===== src/rtl/issue_window_sequencer.sv =====
// Convolution window position sequencer.
// Walks the centre of a (2R+1)x(2R+1) kernel over a padded feature map in
// row-major order, hands each position to the next allocator in turn, and
// after each group of positions offers the union bounding box of that group.
module issue_window_sequencer #(
   parameter int NUM_ALLOC = 220,
   parameter int COORD_W   = 8,
   parameter int PAD_W     = 2,
   parameter int STRIDE_W  = 3,
   parameter int ALLOC_W   = (NUM_ALLOC > 1) ? $clog2(NUM_ALLOC) : 1,
   parameter int CNT_W     = $clog2(NUM_ALLOC + 1)
) (
   input  logic                 clk,
   input  logic                 rst,
   input  logic [COORD_W-1:0]   cfg_image_w,
   input  logic [COORD_W-1:0]   cfg_image_h,
   input  logic [PAD_W-1:0]     cfg_padding,
   input  logic [PAD_W-1:0]     cfg_radius,
   input  logic [STRIDE_W-1:0]  cfg_stride,
   input  logic                 start,
   output logic                 busy,
   output logic                 cfg_error,
   output logic                 issue_valid,
   input  logic                 issue_ready,
   output logic [COORD_W-1:0]   center_x,
   output logic [COORD_W-1:0]   center_y,
   output logic [COORD_W-1:0]   win_x_lo,
   output logic [COORD_W-1:0]   win_x_hi,
   output logic [COORD_W-1:0]   win_y_lo,
   output logic [COORD_W-1:0]   win_y_hi,
   output logic [ALLOC_W-1:0]   alloc_idx,
   output logic [NUM_ALLOC-1:0] alloc_select,
   output logic                 batch_valid,
   input  logic                 batch_ready,
   output logic [CNT_W-1:0]     batch_count,
   output logic [COORD_W-1:0]   batch_x_min,
   output logic [COORD_W-1:0]   batch_x_max,
   output logic [COORD_W-1:0]   batch_y_min,
   output logic [COORD_W-1:0]   batch_y_max,
   output logic                 done
);

   // Two spare bits so centre+stride and W+pad never wrap.
   localparam int XW = COORD_W + 2;

   typedef enum logic [2:0] {S_IDLE, S_CHECK, S_ISSUE, S_BATCH, S_FIN} state_t;

   state_t               state_q;
   logic [COORD_W-1:0]   w_q, h_q;
   logic [PAD_W-1:0]     pad_q, rad_q;
   logic [STRIDE_W-1:0]  stride_q;
   logic [COORD_W-1:0]   cx_q, cy_q;
   logic [COORD_W-1:0]   xlo_q, xhi_q, ylo_q, yhi_q;
   logic [ALLOC_W-1:0]   aidx_q;
   logic [CNT_W-1:0]     bcnt_q;
   logic [COORD_W-1:0]   bxmin_q, bxmax_q, bymin_q, bymax_q;
   logic                 last_q;
   logic                 err_q;

   logic [XW-1:0]        rad_x, pad_x, str_x, cx_max, cy_max, cx_step, cy_step;
   logic [COORD_W-1:0]   org, cx_d, cy_d;
   logic                 x_wrap, y_wrap, last_pos, cfg_bad;

   // Lower window edge, clamped at 0.
   function automatic logic [COORD_W-1:0] win_lo(input logic [COORD_W-1:0] c,
                                                 input logic [PAD_W-1:0]   r);
      logic [COORD_W-1:0] rw;
      rw = COORD_W'(r);
      return (c < rw) ? '0 : c - rw;
   endfunction

   // Upper window edge, clamped at dim-1.
   function automatic logic [COORD_W-1:0] win_hi(input logic [COORD_W-1:0] c,
                                                 input logic [PAD_W-1:0]   r,
                                                 input logic [COORD_W-1:0] dim);
      logic [XW-1:0] s, lim;
      s   = XW'(c) + XW'(r);
      lim = XW'(dim) - XW'(1);
      return COORD_W'((s > lim) ? lim : s);
   endfunction

   // Centre range, configuration legality and next-position arithmetic.
   always_comb begin
      rad_x    = XW'(rad_q);
      pad_x    = XW'(pad_q);
      str_x    = XW'(stride_q);
      cx_max   = XW'(w_q) - XW'(1) - rad_x + pad_x;
      cy_max   = XW'(h_q) - XW'(1) - rad_x + pad_x;
      cx_step  = XW'(cx_q) + str_x;
      cy_step  = XW'(cy_q) + str_x;
      x_wrap   = cx_step > cx_max;
      y_wrap   = cy_step > cy_max;
      last_pos = x_wrap && y_wrap;
      org      = COORD_W'(rad_q) - COORD_W'(pad_q);
      cx_d     = x_wrap ? org : COORD_W'(cx_step);
      cy_d     = x_wrap ? COORD_W'(cy_step) : cy_q;
      cfg_bad  = (stride_q == '0) || (pad_q > rad_q) ||
                 (XW'(w_q) + pad_x < rad_x + XW'(1)) ||
                 (XW'(h_q) + pad_x < rad_x + XW'(1));
   end

   // Sequencer FSM: config latch/check, position walk, batch accumulation and hand-off.
   always_ff @(posedge clk or negedge rst) begin
      if (!rst) begin
         state_q  <= S_IDLE;
         w_q      <= '0;  h_q     <= '0;
         pad_q    <= '0;  rad_q   <= '0;  stride_q <= '0;
         cx_q     <= '0;  cy_q    <= '0;
         xlo_q    <= '0;  xhi_q   <= '0;  ylo_q    <= '0;  yhi_q   <= '0;
         aidx_q   <= '0;  bcnt_q  <= '0;
         bxmin_q  <= '0;  bxmax_q <= '0;  bymin_q  <= '0;  bymax_q <= '0;
         last_q   <= 1'b0;
         err_q    <= 1'b0;
      end else begin
         case (state_q)
            S_IDLE: begin
               if (start) begin
                  w_q      <= cfg_image_w;
                  h_q      <= cfg_image_h;
                  pad_q    <= cfg_padding;
                  rad_q    <= cfg_radius;
                  stride_q <= cfg_stride;
                  err_q    <= 1'b0;
                  state_q  <= S_CHECK;
               end
            end
            S_CHECK: begin
               if (cfg_bad) begin
                  err_q   <= 1'b1;
                  state_q <= S_IDLE;
               end else begin
                  cx_q    <= org;
                  cy_q    <= org;
                  xlo_q   <= win_lo(org, rad_q);
                  xhi_q   <= win_hi(org, rad_q, w_q);
                  ylo_q   <= win_lo(org, rad_q);
                  yhi_q   <= win_hi(org, rad_q, h_q);
                  aidx_q  <= '0;
                  bcnt_q  <= '0;
                  last_q  <= 1'b0;
                  state_q <= S_ISSUE;
               end
            end
            S_ISSUE: begin
               if (issue_ready) begin
                  bcnt_q  <= bcnt_q + CNT_W'(1);
                  // First position of a batch seeds the box; later ones widen it.
                  bxmin_q <= (bcnt_q == '0 || xlo_q < bxmin_q) ? xlo_q : bxmin_q;
                  bxmax_q <= (bcnt_q == '0 || xhi_q > bxmax_q) ? xhi_q : bxmax_q;
                  bymin_q <= (bcnt_q == '0 || ylo_q < bymin_q) ? ylo_q : bymin_q;
                  bymax_q <= (bcnt_q == '0 || yhi_q > bymax_q) ? yhi_q : bymax_q;
                  if (!last_pos) begin
                     cx_q  <= cx_d;
                     cy_q  <= cy_d;
                     xlo_q <= win_lo(cx_d, rad_q);
                     xhi_q <= win_hi(cx_d, rad_q, w_q);
                     ylo_q <= win_lo(cy_d, rad_q);
                     yhi_q <= win_hi(cy_d, rad_q, h_q);
                  end
                  if (last_pos || aidx_q == ALLOC_W'(NUM_ALLOC - 1)) begin
                     last_q  <= last_pos;
                     state_q <= S_BATCH;
                  end else begin
                     aidx_q  <= aidx_q + ALLOC_W'(1);
                  end
               end
            end
            S_BATCH: begin
               if (batch_ready) begin
                  if (last_q) begin
                     state_q <= S_FIN;
                  end else begin
                     aidx_q  <= '0;
                     bcnt_q  <= '0;
                     state_q <= S_ISSUE;
                  end
               end
            end
            S_FIN:   state_q <= S_IDLE;
            default: state_q <= S_IDLE;
         endcase
      end
   end

   // One-hot allocator strobe, only while a position is on offer.
   always_comb begin
      alloc_select = '0;
      for (int i = 0; i < NUM_ALLOC; i++) begin
         if (issue_valid && (aidx_q == ALLOC_W'(i))) alloc_select[i] = 1'b1;
      end
   end

   assign busy        = (state_q != S_IDLE);
   assign issue_valid = (state_q == S_ISSUE);
   assign batch_valid = (state_q == S_BATCH);
   assign done        = (state_q == S_FIN);
   assign cfg_error   = err_q;
   assign center_x    = cx_q;
   assign center_y    = cy_q;
   assign win_x_lo    = xlo_q;
   assign win_x_hi    = xhi_q;
   assign win_y_lo    = ylo_q;
   assign win_y_hi    = yhi_q;
   assign alloc_idx   = aidx_q;
   assign batch_count = bcnt_q;
   assign batch_x_min = bxmin_q;
   assign batch_x_max = bxmax_q;
   assign batch_y_min = bymin_q;
   assign batch_y_max = bymax_q;

endmodule

===== config.mk =====
export PLATFORM = asap7
export DESIGN_NAME = issue_window_sequencer
export DESIGN_NICKNAME = d
export VERILOG_FILES = /design/src/rtl/issue_window_sequencer.sv
export SDC_FILE = /design/constraint.sdc
export NUM_CORES = 1
export LEC_CHECK = 0
export BUFFER_PORTS_ARGS = -buffer_cell BUFx2_ASAP7_75t_R
export CAP_MARGIN = 20
export CORE_MARGIN = 1
export CORE_UTILIZATION = 45
export CORNER = WC
export CTS_CLUSTER_SIZE = 8
export DETAILED_ROUTE_END_ITERATION = 10
export MAX_ROUTING_LAYER = M5
export PLACE_DENSITY = 0.74
export RECOVER_POWER = 25
export SLEW_MARGIN = 20
export SYNTH_ARGS = -nofsm -noshare
export SYNTH_HDL_FRONTEND = slang
export SYNTH_SLANG_ARGS = --single-unit

===== constraint.sdc =====
# times in ps, capacitances in fF
create_clock -name clk -period 1780 [get_ports clk]
set_input_delay 267 -clock clk [delete_from_list [all_inputs] [get_ports clk]]
set_output_delay 267 -clock clk [all_outputs]
set_load 2 [all_outputs]

==> flow_summary_export.csv <==
group,metric,value,unit
global_route,grt_pass1_wl,7650,microns
floorplan,core_area,405,sq um
layout,fillers,2190,
clock_network,path_clk_slew,23,ps
clock_network,cts_buffer_depth,2,
sta,finalMaxSlewViolations,54,
routing,via_count,15500,
global_route,grt_use_total,0.155,
synth,async_flop_share,1.00,
routing,dr.pass1.iters,5,
synth,yosysWarnings,1,
clock_network,cts-resized-gates,0,
clock_network,root_buffer,"BUFx4",
routing,remaining_drc_errors,0,
flow_run,drv_cap,0,
setup_path,worstSetupPathType,"reg -> reg",
synth,avgSynthCellArea,0.120,sq um
routing,drtIter0Drc,461,
floorplan,rows,74,
setup_path,required,1874,ps
sta,worst_pin_slew,359,ps
global_route,grt_pass1_vias,13500,
floorplan,start_util,0.458,
sta,setup_viol,0,
sta,rsz0062_at_grt,"false",
synth,synthFlopType,"DFFASRHQNx1",
setup_path,rr_worst_depth,28,
setup_path,crit_family,"compound AO/OA/AOI/OAI gates",
layout,fin_util,0.537,
setup_path,endpoint_kind,"register",
setup_path,cpMaxStageDelayCell,"DFFASRHQNx1",
sta,period_minus_slack,1728,ps
global_route,gr-total-overflow,0,
synth,seq_area_frac_synth,0.254,
setup_path,critPathMaxStageDelay,107,ps
layout,final_nets,1968,
min_path,holdPathStages,1,
global_route,grt_max_degree,73,
clock_network,clk_latency,127,ps
sta,max-slew-margin-rel,-0.122,
floorplan,fp.dieW,22.3,microns
outcome,violations,"slew limit",
clock_network,holdBufCountCts,0,
floorplan,die_h,22.3,microns
place,place_congestion,0.685,
setup_path,cp.buffers_inverters,3,
clock_network,numCtsBuffers,17,
sta,finalHoldViolCount,0,
layout,antenna_cells,0,
setup_path,worst-path-max-fanout,30,
clock_network,cts.htree.levels,4,
min_path,hp-class,"reg -> reg",
clock_network,cts_tree,"done",
setup_path,cp-start-kind,"register",
synth,ys_types,48,
setup_path,crit_arrival,1822,ps
routing,viasPerCell,7.44,
place,port_buffers,348,
sta,fmax,579,MHz
routing,ant_nets,0,
floorplan,dieArea,497,sq um
layout,syn_to_final_growth,17.3,%
synth,syn_area,185,sq um
outcome,outcome,"complete, but fails checks",
clock_network,cts.sinks,124,
routing,postRouteWirelength,5060,microns
sta,skew,8.59,ps
synth,syn_inst,1543,
routing,wl_per_cell,2.43,microns
layout,final_layout_size_suffix_gt1_frac,0.413,
sta,period_share,0.971,
floorplan,num_io_pins,349,
place,dp_hpwl,4070,microns
synth,ys_ff_latch,124,
setup_path,cp.depth,28,
[final cells by class]
class | instances | area (sq um) | share of cell area
Inverter | 154 | 6.77 | 0.0312
Clock buffer | 19 | 3.75 | 0.0173
Multi-Input combinational cell | 1132 | 121 | 0.556
Sequential cell | 124 | 47.0 | 0.216
Tap cell | 148 | 4.32 | 0.0199
Timing Repair Buffer | 371 | 27.1 | 0.125
Clock inverter | 13 | 1.91 | 0.00880
Tie cell | 124 | 5.42 | 0.0250
[Yosys cell counts (19+ instances only)]
cell	number	area share
AND2x2	103	0.049
AND3x1	77	0.036
AND4x1	21	0.012
AO21x1	99	0.047
AO32x1	19	0.012
AOI21x1	24	0.015
BUFx2	110	0.043
DFFASRHQNx1	124	0.25
INVx1	153	0.036
MAJx2	32	0.023
NAND2x1	96	0.045
NOR2x1	220	0.10
OA211x2	32	0.020
OA21x2	74	0.041
OAI21x1	29	0.018
OR2x2	31	0.015
OR3x1	48	0.023
OR4x1	27	0.015
XNOR2x2	79	0.068
[sequential cells by signal, summed over array words and instances, names as in the netlist, 8 cells and up]
signal / cells
center_x: 8
batch_count: 8
center_y: 8
win_x_lo: 8
batch_x_max: 8
batch_y_min: 8
win_y_hi: 8
win_x_hi: 8
h_q: 8
w_q: 8
batch_x_min: 8
batch_y_max: 8
win_y_lo: 8
alloc_idx: 8
[final timing paths]
| check | slack [ps] | endpoint | startpoint |
|---|---|---|---|
| setup / recovery | 52 | win_y_hi[0] | stride_q[1] |
| hold / removal | 85 | cfg_error | cfg_error |
| setup reg to reg | 52 | win_y_hi[0] | stride_q[1] |
| hold reg to reg | 85 | cfg_error | cfg_error |
| max in group asynchronous | 1087 | batch_y_max[4] | rst |
| min in group asynchronous | 220 | w_q[7] | rst |
[logic make-up (layout without fill, tap and decap cells)]
| group | count (synthesis) | after routing | synth area share |
|---|---|---|---|
| compound gates | 334 | 334 | 0.207 |
| xor+xnor | 100 | 100 | 0.0871 |
| fa+ha+maj | 48 | 48 | 0.0403 |
| buf+inv | 286 | 557 | 0.0933 |
| flops | 124 | 124 | 0.254 |
| other cells | 1 | 124 | 0.000236 |
| simple gates | 650 | 650 | 0.318 |
[what timing repair did]
item	4_1_cts	5_1_grt
endpoints found under the setup margin	14	12
setup buffers	5	3
gates cloned	0	0
pin swaps	2	2
[worst reg2reg max path: cells and delay by family, from the launching register on]
family | cells | stage delay, ps
AO/OA/AOI/OAI | 12 | 639
AND/OR/NAND/NOR | 8 | 454
adder cells (fa/ha/maj) | 4 | 274
buffers and inverters | 3 | 153
flip-flops | 1 | 107
XOR/XNOR | 1 | 69
[layer usage]
layer  part of all wire  up-vias  routed length, microns  track usage
M1                    -     5743                       -            -
M2                 0.39     8371                    1980        0.294
M3                 0.46     1186                    2330        0.229
M4                 0.12      203                     605       0.0359
M5                0.030        0                     151       0.0248
M6                    0        0                       0            -
M7                    0        -                       0            -
[through the flow]
stage	setup slack, ps	std cells	cell area, sq um	TNS [ps]	hold slack, ps
after floorplan	17.3	1666	191	0	79.1
after global placement	-0.206	2043	211	-0.206	82.1
after detailed placement	-50.3	2043	211	-472	83.1
after CTS	22.4	2080	217	0	84.0
after global routing	6.61	2085	217	0	85.6
final	51.8	2085	217	0	84.6
[cell usage in the layout (no fill, tap or decap), types with 31 or more instances in the layout]
cell           n
BUFx2        366
NOR2x1       220
INVx1        152
DFFASRHQNx1  124
TIEHIx1      124
AND2x2       103
AO21x1        99
NAND2x1       96
XNOR2x2       79
AND3x1        77
OA21x2        74
OR3x1         48
OA211x2       32
MAJx2         32
OR2x2         31
Power is not shown: default switching activity piles up to over one toggle a cycle in this logic, so the estimate is an artifact.
